This design was run with modified .lib files in place of the original ASAP7 PDK's. Gate delays, capacitances and power were changed (see the excerpt below), so these are not the results of the original ASAP7. The PDK's .lef, .gds and wire RC files are unchanged.

===== src/rtl/stopwatch_pkg.sv =====
// Shared definitions for the BCD stopwatch: state encoding, BCD digit limits
// and the next-state rule for the run/pause/clear controller.
package stopwatch_pkg;

  typedef logic [1:0] state_t;

  localparam state_t IDLE  = 2'd0;
  localparam state_t RUN   = 2'd1;
  localparam state_t PAUSE = 2'd2;

  localparam logic [3:0] ONES_MAX     = 4'd9;
  localparam logic [3:0] SEC_TENS_MAX = 4'd5;
  localparam logic [3:0] MIN_TENS_MAX = 4'd5;

  localparam int DEFAULT_TICK_DIV = 50_000_000;

  // clear dominates start_stop; start_stop toggles between RUN and PAUSE
  function automatic state_t next_state(input state_t cur,
                                        input logic   start_stop,
                                        input logic   clear);
    if (clear) return IDLE;
    if (!start_stop) return cur;
    case (cur)
      RUN:     return PAUSE;
      default: return RUN;
    endcase
  endfunction

endpackage


===== src/rtl/bcd_stopwatch_core_if.sv =====
// Control/display bundle between the stopwatch core and its user.
// The lap input exists only when BCD_STOPWATCH_LAP_HOLD_EN is defined.
interface bcd_stopwatch_core_if;

  logic       start_stop;
  logic       clear;
`ifdef BCD_STOPWATCH_LAP_HOLD_EN
  logic       lap;
`endif
  logic [3:0] sec_ones;
  logic [3:0] sec_tens;
  logic [3:0] min_ones;
  logic [3:0] min_tens;
  logic       running;
  logic       tick;
  logic       wrap;

`ifdef BCD_STOPWATCH_LAP_HOLD_EN
  modport master (
    output start_stop, clear, lap,
    input  sec_ones, sec_tens, min_ones, min_tens, running, tick, wrap
  );
  modport slave (
    input  start_stop, clear, lap,
    output sec_ones, sec_tens, min_ones, min_tens, running, tick, wrap
  );
`else
  modport master (
    output start_stop, clear,
    input  sec_ones, sec_tens, min_ones, min_tens, running, tick, wrap
  );
  modport slave (
    input  start_stop, clear,
    output sec_ones, sec_tens, min_ones, min_tens, running, tick, wrap
  );
`endif

endinterface


===== src/rtl/bcd_digit_cnt.sv =====
// One BCD digit of the stopwatch carry chain; rolls over MAX -> 0 and
// reports a combinational carry on the increment that rolls it over.
module bcd_digit_cnt
  import stopwatch_pkg::*;
#(
  parameter logic [3:0] MAX = ONES_MAX
) (
  input  logic       clk,
  input  logic       rst,
  input  logic       clr,
  input  logic       inc,
  output logic [3:0] digit,
  output logic       carry
);

  assign carry = inc & (digit == MAX);

  always_ff @(posedge clk or posedge rst) begin
    if (rst)
      digit <= '0;
    else if (clr)
      digit <= '0;
    else if (inc)
      digit <= (digit == MAX) ? 4'd0 : digit + 4'd1;
  end

endmodule


===== src/rtl/bcd_stopwatch_core.sv =====
// MM:SS BCD stopwatch: prescaler to a count tick, run/pause/clear control,
// four-digit carry chain. Optional lap hold under BCD_STOPWATCH_LAP_HOLD_EN.
module bcd_stopwatch_core
  import stopwatch_pkg::*;
#(
  parameter int TICK_DIV = DEFAULT_TICK_DIV,
  parameter int CNT_W    = 26
) (
  input  logic                 clk,
  input  logic                 rst,
  bcd_stopwatch_core_if.slave  sw
);

  state_t             state;
  state_t             nstate;
  logic [CNT_W-1:0]   prescaler;
  logic               tc;
  logic               running;
  logic               tick;
  logic               wrap;
  logic [3:0]         sec_ones, sec_tens, min_ones, min_tens;
  logic               c_sec_ones, c_sec_tens, c_min_ones, c_min_tens;
  logic [15:0]        live;
  logic [15:0]        shown;

  assign nstate = next_state(state, sw.start_stop, sw.clear);
  assign tc     = (state == RUN) && (prescaler == CNT_W'(TICK_DIV - 1));

  always_ff @(posedge clk or posedge rst) begin
    if (rst) begin
      state   <= IDLE;
      running <= 1'b0;
    end else begin
      state   <= nstate;
      running <= (nstate == RUN);
    end
  end

  // Prescaler holds in PAUSE so a resume finishes the partial second
  always_ff @(posedge clk or posedge rst) begin
    if (rst)
      prescaler <= '0;
    else if (sw.clear || state == IDLE)
      prescaler <= '0;
    else if (state == RUN)
      prescaler <= tc ? '0 : prescaler + CNT_W'(1);
  end

  always_ff @(posedge clk or posedge rst) begin
    if (rst) begin
      tick <= 1'b0;
      wrap <= 1'b0;
    end else begin
      tick <= tc & ~sw.clear;
      wrap <= c_min_tens & ~sw.clear;
    end
  end

  bcd_digit_cnt #(.MAX(ONES_MAX)) u_sec_ones (
    .clk(clk), .rst(rst), .clr(sw.clear), .inc(tc),
    .digit(sec_ones), .carry(c_sec_ones)
  );

  bcd_digit_cnt #(.MAX(SEC_TENS_MAX)) u_sec_tens (
    .clk(clk), .rst(rst), .clr(sw.clear), .inc(c_sec_ones),
    .digit(sec_tens), .carry(c_sec_tens)
  );

  bcd_digit_cnt #(.MAX(ONES_MAX)) u_min_ones (
    .clk(clk), .rst(rst), .clr(sw.clear), .inc(c_sec_tens),
    .digit(min_ones), .carry(c_min_ones)
  );

  bcd_digit_cnt #(.MAX(MIN_TENS_MAX)) u_min_tens (
    .clk(clk), .rst(rst), .clr(sw.clear), .inc(c_min_ones),
    .digit(min_tens), .carry(c_min_tens)
  );

  assign live = {min_tens, min_ones, sec_tens, sec_ones};

`ifdef BCD_STOPWATCH_LAP_HOLD_EN
  logic        hold;
  logic [15:0] held;

  // Lap toggles the freeze only while running; entering IDLE drops it
  always_ff @(posedge clk or posedge rst) begin
    if (rst)
      hold <= 1'b0;
    else if (sw.clear || nstate == IDLE)
      hold <= 1'b0;
    else if (sw.lap && state == RUN)
      hold <= ~hold;
  end

  always_ff @(posedge clk) begin
    if (sw.lap && state == RUN && !hold && !sw.clear)
      held <= live;
  end

  assign shown = hold ? held : live;
`else
  assign shown = live;
`endif

  assign sw.min_tens = shown[15:12];
  assign sw.min_ones = shown[11:8];
  assign sw.sec_tens = shown[7:4];
  assign sw.sec_ones = shown[3:0];
  assign sw.running  = running;
  assign sw.tick     = tick;
  assign sw.wrap     = wrap;

endmodule


===== src/flat_wrapper.sv =====
// flat-port wrapper written by rule: the top's interface ports become plain ports
module bcd_stopwatch_core_flat import stopwatch_pkg::*;
#(
  parameter int TICK_DIV = DEFAULT_TICK_DIV,
  parameter int CNT_W    = 26
)
  (clk, rst, sw_start_stop, sw_clear, sw_sec_ones, sw_sec_tens, sw_min_ones, sw_min_tens, sw_running, sw_tick, sw_wrap);
  bcd_stopwatch_core_if sw_i ();
  input  logic clk;
  input  logic rst;
  input wire logic [$bits(sw_i.start_stop)-1:0] sw_start_stop;
  input wire logic [$bits(sw_i.clear)-1:0] sw_clear;
  output wire logic [$bits(sw_i.sec_ones)-1:0] sw_sec_ones;
  output wire logic [$bits(sw_i.sec_tens)-1:0] sw_sec_tens;
  output wire logic [$bits(sw_i.min_ones)-1:0] sw_min_ones;
  output wire logic [$bits(sw_i.min_tens)-1:0] sw_min_tens;
  output wire logic [$bits(sw_i.running)-1:0] sw_running;
  output wire logic [$bits(sw_i.tick)-1:0] sw_tick;
  output wire logic [$bits(sw_i.wrap)-1:0] sw_wrap;
  assign sw_i.start_stop = sw_start_stop;
  assign sw_i.clear = sw_clear;
  assign sw_sec_ones = sw_i.sec_ones;
  assign sw_sec_tens = sw_i.sec_tens;
  assign sw_min_ones = sw_i.min_ones;
  assign sw_min_tens = sw_i.min_tens;
  assign sw_running = sw_i.running;
  assign sw_tick = sw_i.tick;
  assign sw_wrap = sw_i.wrap;
  bcd_stopwatch_core #(.TICK_DIV(TICK_DIV), .CNT_W(CNT_W)) u_core (.clk(clk), .rst(rst), .sw(sw_i));
endmodule

===== config.mk =====
export PLATFORM = asap7
export DESIGN_NAME = bcd_stopwatch_core_flat
export DESIGN_NICKNAME = d
export VERILOG_FILES = /design/src/rtl/stopwatch_pkg.sv /design/src/rtl/bcd_stopwatch_core_if.sv /design/src/rtl/bcd_digit_cnt.sv /design/src/rtl/bcd_stopwatch_core.sv /design/src/flat_wrapper.sv
export SDC_FILE = /design/constraint.sdc
export NUM_CORES = 1
export LEC_CHECK = 0
export BC_NLDM_LIB_FILES = /design/modified/asap7sc7p5t_AO_RVT_FF_nldm_211120.lib /design/modified/asap7sc7p5t_INVBUF_RVT_FF_nldm_220122.lib /design/modified/asap7sc7p5t_OA_RVT_FF_nldm_211120.lib /design/modified/asap7sc7p5t_SIMPLE_RVT_FF_nldm_211120.lib /design/modified/asap7sc7p5t_SEQ_RVT_FF_nldm_220123.lib
export BUFFER_PORTS_ARGS = -buffer_cell BUFx2_ASAP7_75t_R
export CAP_MARGIN = 20
export CORE_UTILIZATION = 57
export CORNER = BC
export CTS_BUF_LIST = BUFx8_ASAP7_75t_R BUFx16f_ASAP7_75t_R
export DETAILED_ROUTE_END_ITERATION = 7
export GPL_TIMING_DRIVEN = 0
export MAX_ROUTING_LAYER = M5
export PLACE_DENSITY = 0.87
export SLEW_MARGIN = 20
export SYNTH_ARGS = -nofsm -noshare
export SYNTH_HDL_FRONTEND = slang
export SYNTH_SLANG_ARGS = --single-unit
export TNS_END_PERCENT = 5

===== constraint.sdc =====
# times in ps, capacitances in fF
create_clock -name clk -period 350 [get_ports clk]
set_input_delay 52.5 -clock clk [delete_from_list [all_inputs] [get_ports clk]]
set_output_delay 52.5 -clock clk [all_outputs]
set_load 10 [all_outputs]

===== asap7_excerpts/config.mk =====
# Excerpt of asap7/config.mk
# A value set with ?= is a default, which the design's own settings replace.
export DONT_USE_CELLS          = *x1p*_ASAP7* *xp*_ASAP7*
export DONT_USE_CELLS          += SDF* ICG*
export PLACE_DENSITY ?= 0.60
export MIN_ROUTING_LAYER       ?= M2
export MIN_CLK_ROUTING_LAYER   ?= M4
export MAX_ROUTING_LAYER       ?= M7

===== asap7_excerpts/tech.lef =====
# Excerpt of asap7/lef/asap7_tech_1x_201209.lef
LAYER M2
  TYPE ROUTING ;
  DIRECTION HORIZONTAL ;
  WIDTH 0.018 ;
  PITCH 0.045 0.036 ;
END M2
LAYER M3
  TYPE ROUTING ;
  DIRECTION VERTICAL ;
  PITCH 0.036 ;
  WIDTH 0.018 ;
END M3
LAYER M4
  TYPE ROUTING ;
  DIRECTION HORIZONTAL ;
  PITCH 0.048 ;
  WIDTH 0.024 ;
END M4
LAYER M5
  TYPE ROUTING ;
  DIRECTION VERTICAL ;
  PITCH 0.048 ;
  WIDTH 0.024 ;
END M5
LAYER M6
  TYPE ROUTING ;
  DIRECTION HORIZONTAL ;
  PITCH 0.064 ;
  WIDTH 0.032 ;
END M6
LAYER M7
  TYPE ROUTING ;
  DIRECTION VERTICAL ;
  PITCH 0.064 ;
  WIDTH 0.032 ;
  TYPE ROUTING ;
  DIRECTION VERTICAL ;
END M7
# Excerpt of asap7/lef/asap7sc7p5t_28_R_1x_220121a.lef
SITE asap7sc7p5t
  CLASS CORE ;
  SIZE 0.054 BY 0.270 ;
END asap7sc7p5t

===== asap7_excerpts/setRC.tcl =====
# Excerpt of asap7/setRC.tcl
# Resistance in kohm and capacitance in fF, per um of wire. Final timing uses extracted values instead.
set_layer_rc -layer M2 -resistance 4.62311E-02 -capacitance 1.84542E-01
set_layer_rc -layer M3 -resistance 3.63251E-02 -capacitance 1.53955E-01
set_layer_rc -layer M4 -resistance 2.03083E-02 -capacitance 1.89434E-01
set_layer_rc -layer M5 -resistance 1.93005E-02 -capacitance 1.71593E-01
set_layer_rc -layer M6 -resistance 1.18619E-02 -capacitance 1.76146E-01
set_layer_rc -layer M7 -resistance 1.25311E-02 -capacitance 1.47030E-01
set_wire_rc -signal -resistance 3.23151E-02 -capacitance 1.73323E-01
set_wire_rc -clock -resistance 5.13971E-02 -capacitance 1.44549E-01

===== asap7_excerpts/modified/cells.lib =====
/* modified .lib (not the original values) */
/* An excerpt, not the whole library; the values are the modified ones that the flow read. It holds,
   for a selection of cell families, the type with the most total area after synthesis. Some cells
   of the worst setup path after layout are included. Some of that path's arcs have their delay
   table, with only the index points near the path's slews and loads. The other tables are samples,
   cut to their first index points. All files have the units and conditions of the first. Other
   cells, attributes and tables are omitted. */
/* /design/modified/asap7sc7p5t_AO_RVT_FF_nldm_211120.lib (modified) */
library (asap7sc7p5t_AO_RVT_FF_nldm_211120) {
  delay_model : table_lookup;
  capacitive_load_unit (1,ff);
  leakage_power_unit : "1pW";
  time_unit : "1ps";
  voltage_unit : "1V";
  nom_voltage : 0.77;
  lu_table_template (delay_template_7x7_x1) {
    variable_1 : input_net_transition;
    variable_2 : total_output_net_capacitance;
  }
  cell (AO21x1_ASAP7_75t_R) {
    area : 0.08748;
    leakage_power () {
      value : 77.9143;
    }
    pin (Y) {
      direction : output;
      function : "(A1 * A2) + (B)";
      timing () {
        related_pin : "A1";
        timing_sense : positive_unate;
        timing_type : combinational;
        cell_rise (delay_template_7x7_x1) {
          index_1 ("5, 10");
          index_2 ("0.72, 1.44, 2.88");
          values ( \
            "20.5502, 24.3413, 31.1316", \
            "22.0134, 25.8107, 32.5921" \
          );
        }
      }
    }
    pin (A1) {
      direction : input;
      capacitance : 0.601408;
    }
    pin (A2) {
      direction : input;
      capacitance : 0.615148;
    }
    pin (B) {
      direction : input;
      capacitance : 0.615429;
    }
  }
}
/* /design/modified/asap7sc7p5t_INVBUF_RVT_FF_nldm_220122.lib (modified) */
library (asap7sc7p5t_INVBUF_RVT_FF_nldm_211120) {
  lu_table_template (delay_template_7x7_x1) {
    variable_1 : input_net_transition;
    variable_2 : total_output_net_capacitance;
  }
  cell (BUFx2_ASAP7_75t_R) {
    area : 0.0729;
    leakage_power () {
      value : 87.8484;
    }
    pin (Y) {
      direction : output;
      function : "A";
      timing () {
        related_pin : "A";
        timing_sense : positive_unate;
        timing_type : combinational;
        cell_fall (delay_template_7x7_x1) {
          index_1 ("5, 10, 20");
          index_2 ("5.76, 11.52");
          values ( \
            "21.7515, 29.5266", \
            "23.5551, 31.3277", \
            "27.0685, 34.7939" \
          );
        }
      }
    }
    pin (A) {
      direction : input;
      capacitance : 0.455863;
    }
  }
  cell (INVx1_ASAP7_75t_R) {
    area : 0.04374;
    leakage_power () {
      value : 32.6162;
    }
    pin (Y) {
      direction : output;
      function : "!A";
      timing () {
        related_pin : "A";
        timing_sense : negative_unate;
        timing_type : combinational;
        cell_rise (delay_template_7x7_x1) {
          index_1 ("5, 10, 20");
          index_2 ("0.72, 1.44");
          values ( \
            "7.46469, 10.303", \
            "9.58895, 12.72", \
            "12.5952, 16.7542" \
          );
        }
      }
    }
    pin (A) {
      direction : input;
      capacitance : 0.69739;
    }
  }
}
/* /design/modified/asap7sc7p5t_OA_RVT_FF_nldm_211120.lib (modified) */
library (asap7sc7p5t_OA_RVT_FF_nldm_211120) {
  lu_table_template (delay_template_7x7_x1) {
    variable_1 : input_net_transition;
    variable_2 : total_output_net_capacitance;
  }
  cell (OA31x2_ASAP7_75t_R) {
    area : 0.2187;
    leakage_power () {
      value : 135.715;
    }
    pin (Y) {
      direction : output;
      function : "(A1 * B1) + (A2 * B1) + (A3 * B1)";
      timing () {
        related_pin : "A1";
        timing_sense : positive_unate;
        timing_type : combinational;
        cell_rise (delay_template_7x7_x1) {
          index_1 ("5, 10, 20");
          index_2 ("1.44, 2.88, 5.76");
          values ( \
            "25.4718, 28.8487, 34.4995", \
            "27.0744, 30.4633, 36.1046", \
            "30.6551, 34.0276, 39.6448" \
          );
        }
      }
    }
    pin (A1) {
      direction : input;
      capacitance : 0.957322;
    }
    pin (A2) {
      direction : input;
      capacitance : 0.961543;
    }
    pin (A3) {
      direction : input;
      capacitance : 1.13552;
    }
    pin (B1) {
      direction : input;
      capacitance : 0.545041;
    }
  }
}
/* /design/modified/asap7sc7p5t_SIMPLE_RVT_FF_nldm_211120.lib (modified) */
library (asap7sc7p5t_SIMPLE_RVT_FF_nldm_250407) {
  lu_table_template (delay_template_7x7) {
    variable_1 : input_net_transition;
    variable_2 : total_output_net_capacitance;
  }
  power_lut_template (power_template_7x7) {
    variable_1 : input_transition_time;
    variable_2 : total_output_net_capacitance;
  }
  cell (AND2x2_ASAP7_75t_R) {
    area : 0.08748;
    pin (Y) {
      direction : output;
      function : "(A * B)";
      timing () {
        related_pin : "B";
        timing_sense : positive_unate;
        timing_type : combinational;
        cell_rise (delay_template_7x7) {
          index_1 ("10, 20");
          index_2 ("1.44, 2.88");
          values ( \
            "23.691, 27.3917", \
            "27.6375, 31.3363" \
          );
        }
      }
    }
    pin (A) {
      direction : input;
      capacitance : 0.605114;
    }
    pin (B) {
      direction : input;
      capacitance : 0.617402;
    }
  }
  cell (AND3x1_ASAP7_75t_R) {
    area : 0.08748;
    cell_leakage_power : 105.106;
    leakage_power () {
      value : 105.106;
    }
    pin (Y) {
      direction : output;
      function : "(A * B * C)";
      internal_power () {
        related_pin : "C";
        rise_power (power_template_7x7) {
          index_1 ("5, 10");
          index_2 ("0.72, 1.44");
          values ( \
            "0.293321, 0.301287", \
            "0.284672, 0.292552" \
          );
        }
      }
    }
    pin (A) {
      direction : input;
      capacitance : 0.699055;
    }
    pin (B) {
      direction : input;
      capacitance : 0.655318;
    }
    pin (C) {
      direction : input;
      capacitance : 0.690596;
    }
  }
  cell (NAND2x1_ASAP7_75t_R) {
    area : 0.08748;
    cell_leakage_power : 90.5483;
    leakage_power () {
      value : 90.5483;
    }
    pin (Y) {
      direction : output;
      function : "(!A) + (!B)";
      timing () {
        related_pin : "A";
        timing_sense : negative_unate;
        timing_type : combinational;
        cell_rise (delay_template_7x7) {
          index_1 ("5, 10");
          index_2 ("0.72, 1.44, 2.88");
          values ( \
            "8.22024, 10.3426, 14.4683", \
            "9.95762, 12.0927, 16.2464" \
          );
        }
      }
    }
    pin (A) {
      direction : input;
      capacitance : 1.28399;
    }
    pin (B) {
      direction : input;
      capacitance : 1.28585;
    }
  }
  cell (NOR2x1_ASAP7_75t_R) {
    area : 0.08748;
    cell_leakage_power : 74.7728;
    leakage_power () {
      value : 74.7728;
    }
    pin (Y) {
      direction : output;
      function : "(!A * !B)";
      timing () {
        related_pin : "A";
        timing_sense : negative_unate;
        timing_type : combinational;
        cell_rise (delay_template_7x7) {
          index_1 ("5, 10, 20");
          index_2 ("0.72, 1.44");
          values ( \
            "9.67885, 12.3736", \
            "11.4174, 14.1981", \
            "13.6572, 16.9726" \
          );
        }
      }
    }
    pin (A) {
      direction : input;
      capacitance : 1.08944;
    }
    pin (B) {
      direction : input;
      capacitance : 1.10419;
    }
  }
  cell (OR5x1_ASAP7_75t_R) {
    area : 0.11664;
    cell_leakage_power : 77.4423;
    leakage_power () {
      value : 77.4423;
    }
    pin (Y) {
      direction : output;
      function : "(A) + (B) + (C) + (D) + (E)";
      timing () {
        related_pin : "B";
        timing_sense : positive_unate;
        timing_type : combinational;
        cell_fall (delay_template_7x7) {
          index_1 ("20, 40, 80");
          index_2 ("0.72, 1.44");
          values ( \
            "36.1618, 39.9059", \
            "40.9443, 44.7398", \
            "48.3105, 52.1719" \
          );
        }
      }
      internal_power () {
        related_pin : "E";
        rise_power (power_template_7x7) {
          index_1 ("5, 10, 20");
          index_2 ("0.72, 1.44");
          values ( \
            "0.288326, 0.296404", \
            "0.289201, 0.296805", \
            "0.286061, 0.291683" \
          );
        }
      }
    }
    pin (A) {
      direction : input;
      capacitance : 0.58436;
    }
    pin (B) {
      direction : input;
      capacitance : 0.538152;
    }
    pin (C) {
      direction : input;
      capacitance : 0.536088;
    }
    pin (D) {
      direction : input;
      capacitance : 0.536506;
    }
    pin (E) {
      direction : input;
      capacitance : 0.578498;
    }
  }
  cell (TIEHIx1_ASAP7_75t_R) {
    area : 0.04374;
    cell_leakage_power : 1.29727;
    leakage_power () {
      value : 1.29727;
    }
    pin (H) {
      direction : output;
      function : "1";
    }
  }
  cell (XOR2x2_ASAP7_75t_R) {
    area : 0.16038;
    cell_leakage_power : 249.198;
    leakage_power () {
      value : 249.198;
    }
    pin (Y) {
      direction : output;
      function : "(A * !B) + (!A * B)";
      timing () {
        related_pin : "B";
        timing_sense : non_unate;
        timing_type : combinational;
        cell_rise (delay_template_7x7) {
          index_1 ("40, 80, 160");
          index_2 ("1.44, 2.88, 5.76");
          values ( \
            "48.516, 52.3813, 58.9904", \
            "58.0709, 61.9414, 68.5631", \
            "72.1985, 76.0764, 82.7122" \
          );
        }
      }
    }
    pin (A) {
      direction : input;
      capacitance : 1.19499;
    }
    pin (B) {
      direction : input;
      capacitance : 1.29809;
    }
  }
}
/* /design/modified/asap7sc7p5t_SEQ_RVT_FF_nldm_220123.lib (modified) */
library (asap7sc7p5t_SEQ_RVT_FF_nldm_220123) {
  lu_table_template (delay_template_7x7) {
    variable_1 : input_net_transition;
    variable_2 : total_output_net_capacitance;
  }
  power_lut_template (passive_power_template_7x1) {
    variable_1 : input_transition_time;
  }
  cell (DFFASRHQNx1_ASAP7_75t_R) {
    area : 0.37908;
    leakage_power () {
      value : 156.35;
    }
    pin (QN) {
      direction : output;
      function : "IQN";
      timing () {
        related_pin : "CLK";
        timing_sense : non_unate;
        timing_type : rising_edge;
        cell_fall (delay_template_7x7) {
          index_1 ("5, 10, 20");
          index_2 ("1.44, 2.88, 5.76, 11.52");
          values ( \
            "55.4038, 64.0565, 77.2542, 98.5382", \
            "57.5097, 66.1635, 79.3571, 100.64", \
            "61.3402, 70.0058, 83.2001, 104.48" \
          );
        }
      }
    }
    pin (CLK) {
      direction : input;
      capacitance : 0.538373;
      internal_power () {
        when : "(!D * !RESETN * !SETN * !QN)";
        rise_power (passive_power_template_7x1) {
          index_1 ("5, 10");
          values ( \
            "0.28098, 0.276914" \
          );
        }
      }
    }
    pin (D) {
      direction : input;
      capacitance : 0.667069;
    }
    pin (RESETN) {
      direction : input;
      capacitance : 0.859113;
    }
    pin (SETN) {
      direction : input;
      capacitance : 1.24597;
    }
    ff (IQN,IQNN) {
      clear : "!SETN";
      clocked_on : "CLK";
      next_state : "!D";
      preset : "!RESETN";
    }
  }
}

Results with the modified .lib:
## Cells and area after synthesis, for the excerpt's cell types

Instances and area:

| library cell | number | area of all instances (um2) |
|---|---|---|
| DFFASRHQNx1 | 47 | 17.817 |
| AND3x1 | 20 | 1.750 |
| OR5x1 | 14 | 1.633 |
| OA31x2 | 7 | 1.531 |
| INVx1 | 33 | 1.443 |
| NAND2x1 | 15 | 1.312 |
| XOR2x2 | 7 | 1.123 |
| AND2x2 | 12 | 1.050 |
| BUFx2 | 14 | 1.021 |
| NOR2x1 | 11 | 0.962 |
| AO21x1 | 9 | 0.787 |
| TIEHIx1 | 1 | 0.044 |
| types not in the excerpt (21) | 120 | 13.209 |
| all cells | 310 | 43.682 |

## Worst setup path after layout, arc by arc

Extracted parasitics: loads include the wires, and delays are computed at the effective capacitance, not at the whole load.

| launch | value |
|---|---|
| path type | flip-flop to flip-flop |
| launch clock arrival | 41.4 ps |

Arcs:

| library cell | timing arc | edge in and out | wire delay to the input (ps) | input transition (ps) | load capacitance (fF) | arc delay (ps) | output arrival (ps) |
|---|---|---|---|---|---|---|---|
| DFFASRHQNx1 | CLK->QN | rise->fall | 0.0 | 15.9 | 3.49 | 71.1 | 112.5 |
| OR5x1 | A->Y | fall->fall | 0.3 | 41.9 | 0.50 | 38.5 | 151.4 |
| BUFx2 | A->Y | fall->fall | 0.0 | 12.2 | 9.46 | 28.6 | 180.0 |
| OR5x1 | B->Y | fall->fall | 1.4 | 31.9 | 0.64 | 38.6 | 220.0 |
| BUFx3 | A->Y | fall->fall | 0.0 | 12.9 | 8.75 | 23.5 | 243.5 |
| OR4x1 | C->Y | fall->fall | 1.1 | 21.4 | 5.40 | 49.7 | 294.3 |
| XOR2x2 | B->Y | fall->rise | 0.4 | 40.5 | 0.83 | 47.0 | 341.7 |
| AND2x2 | B->Y | rise->rise | 0.1 | 11.5 | 0.73 | 22.4 | 364.3 |

| end of the path | value |
|---|---|
| arrival | 364.3 ps |
| data required time | 374.8 ps |
| setup slack | 10.4 ps |

Results with the modified .lib:
==> flow_summary.ini <==
[run_status]
outcome = finished clean

[yosys]
ys_ff_latch = 47
synth_area_leaders = DFFASRHQNx1 (41%), AND3x1 (4.0%), OR5x1 (3.7%)
yosysWarningCount = 1
ys_seq_area_frac = 0.408
yosys-top-cells-count = DFFASRHQNx1 (47), INVx1 (33), AND3x1 (20)
synthFlopType = DFFASRHQNx1
synth.distinct_cells = 33
synth-async-reset-ratio = 1.00
yosysTopAreaCell = DFFASRHQNx1
synth_top_area_share = 0.408
avgSynthCellArea_um2 = 0.141
synthesis.area_um2 = 43.7
yosysMostFrequentCell = DFFASRHQNx1
synth_cells = 310

[grt]
grt.m3_usage = 0.191
m2_usage = 0.196
grt_max_degree = 23
grt_util_all_layers = 0.114
grt_busiest_layer = M2
grt.overflow.total = 0
grt_pass1_wl_um = 1310
m4_usage = 0.0183
grt_pass1_vias = 2912

[final_layout]
drive_gt1_frac = 0.329
final_cell_area_um2 = 51.2
antenna_cells = 0
register_area_um2 = 17.8
area_growth_pct = 17.2
fill_cells = 385
multiInputGateArea_um2 = 22.1
nets = 395
finalNonFillerCells = 456

[clocking]
cts_tree = built
numClockSinks = 47
clk_latency_ps = 42
clockBufferDepth = 2
holdBufCountCts = 0
htreeDepth = 2
clk_pin_slew_ps = 16
cts_buffers = 5
cts_root_buf = BUFx8

[power]
power_frac_comb = 0.121
vdd_drop_max_mv = 1.69
p_int_w = 0.000154
p_leak_nw = 29.6
powerDensity_mw_per_mm2 = 4790
p_sw_frac = 0.370
power.clock.fraction = 0.491
switching_power_w = 0.0000909
total_power_w = 0.000245
pwr-share-seq = 0.388

[worst_setup_path]
rr_startpoint = u_core.prescaler[0]
start_kind = flop
r2r_slack_ps = 10
ff2ff_path_depth = 7
crit_arrival_ps = 364
worstSetupEndpointType = flop
worstSetupPathType = reg -> reg
worstReg2RegEnd = u_core.prescaler[20]
cp_max_fo = 10
crit_required_ps = 375

[worst_hold_path]
hold_class = in -> async

[routing]
ant_nets = 0
first_pass_iters = 2
wl_m3_um = 431
drt_iter0_drc = 137
vias_per_cell = 7.01
wl_per_cell_um = 1.75
dr_total_vias = 3195
route.m4.wl_um = 66
drc_errors = 0
wirelength_um = 797
m2_length_um = 281

[timing]
fin_tns_setup_ps = 0
max_freq_mhz = 2940
fin_crit_sh = 0.970
rsz0062_at_grt = false
fin_worst_skew_ps = 2.76
relSlewSlack = 0.772
hold_viol = 0
finalCriticalPeriod_ps = 340
worst_pin_slew_ps = 73.0
finalSetupViolations = 0
slew_violations = 0

[placement]
portBuffers = 22
dp.cells = 444
dp_hpwl_um = 607
placed_area_um2 = 49.8
place.gp.congestion = 0.603

[floorplan]
io_pins = 23
rows = 32
dieWidth_um = 10.8
die_y_um = 10.8
initial_core_util = 0.582
dieArea_um2 = 116
core-area_um2 = 75.1

[job]
drv_cap = 0
==> how the worst max path moves through the flow <==
stage	slack, ps	start	endpoint
floorplan	18	u_core.u_sec_ones.digit[3]	u_core.u_sec_tens.digit[0]
CTS	6	u_core.prescaler[0]	u_core.prescaler[20]
global route	2	u_core.prescaler[0]	u_core.prescaler[20]
detailed placement	10	u_core.prescaler[0]	u_core.prescaler[20]
global placement	11	u_core.prescaler[0]	u_core.prescaler[20]
finish	10	u_core.prescaler[0]	u_core.prescaler[20]
==> what timing repair did <==
action / CTS / global route
resized for setup: 0 / 0
setup endpoints to repair: 0 / 1
setup buffers: 0 / 4
==> critical path, stage by stage (launching register included) <==
cell,delay [ps]
DFFASRHQNx1,71
OR5x1,39
BUFx2,29
OR5x1,39
BUFx3,23
OR4x1,50
XOR2x2,47
AND2x2,22
==> registers in the layout (all words and copies together), names as in the netlist <==
| name | count |
|---|---|
| u_core.u_sec_ones.digit | 4 |
| u_core.sw.tick | 1 |
| u_core.sw.running | 1 |
| u_core.u_sec_tens.digit | 4 |
| u_core.state | 2 |
| u_core.u_min_ones.digit | 4 |
| u_core.u_min_tens.digit | 4 |
| u_core.sw.wrap | 1 |
| u_core.prescaler | 26 |
==> layout by cell type (no fill, tap or decap), types with 3 or more instances in the layout <==
master / n
BUFx3: 15
INVx2: 3
OR5x1: 14
NAND2x1: 15
OR4x1: 14
AND3x1: 20
NOR2x1: 11
OAI21x1: 8
XNOR2x2: 3
AND5x1: 5
OA211x2: 6
TIEHIx1: 47
OR2x2: 13
DFFASRHQNx1: 47
AOI21x1: 5
NOR3x1: 3
BUFx8: 5
INVx1: 33
OA31x2: 7
XOR2x2: 7
AND4x1: 11
OR3x1: 17
OA21x2: 12
BUFx2: 36
AO21x1: 9
AND2x2: 12
==> stage by stage <==
step	util	worst slack, ps	hold WS [ps]
floorplan	-	18.2	64.7
global placement	0.655	10.7	70.6
detailed placement	0.663	9.62	59.6
CTS	0.677	6.03	16.8
global route	0.682	1.65	16.5
finish	0.682	10.4	17.1
==> power by group through the flow <==
stage / Sequential (W) / Clock (W) / Combinational (W)
after detailed placement: 0.0000979 / 0 / 0.0000282
after CTS: 0.0000954 / 0.000121 / 0.0000283
after global placement: 0.0000980 / 0 / 0.0000254
final: 0.0000953 / 0.000121 / 0.0000296
after floorplan: 0.0000979 / 0 / 0.0000217
after global routing: 0.0000952 / 0.000126 / 0.0000313
==> layout make-up <==
type | instances | share of cell area
repair buffers | 28 | 0.0507
clock buffers | 5 | 0.0171
inverters | 33 | 0.0285
clock inverters | 3 | 0.00313
tie cells | 47 | 0.0401
plain buffers | 27 | 0.0444
well taps | 64 | 0.0364
multi-input cells | 202 | 0.432
flip-flops and latches | 47 | 0.348
==> cells by family after synthesis <==
| group | synth area share |
|---|---|
| buffers and inverters | 0.0851 |
| AND/OR/NAND/NOR | 0.319 |
| flip-flops | 0.408 |
| other | 0.00100 |
| XOR/XNOR | 0.0367 |
| AO/OA/AOI/OAI | 0.150 |
==> per-layer routing <==
metal,up-vias,share of wire
M7,-,0
M6,0,0
M5,0,0.023
M4,23,0.083
M3,196,0.54
M2,1766,0.35
M1,1210,-
(Power assumes the default switching activity.)
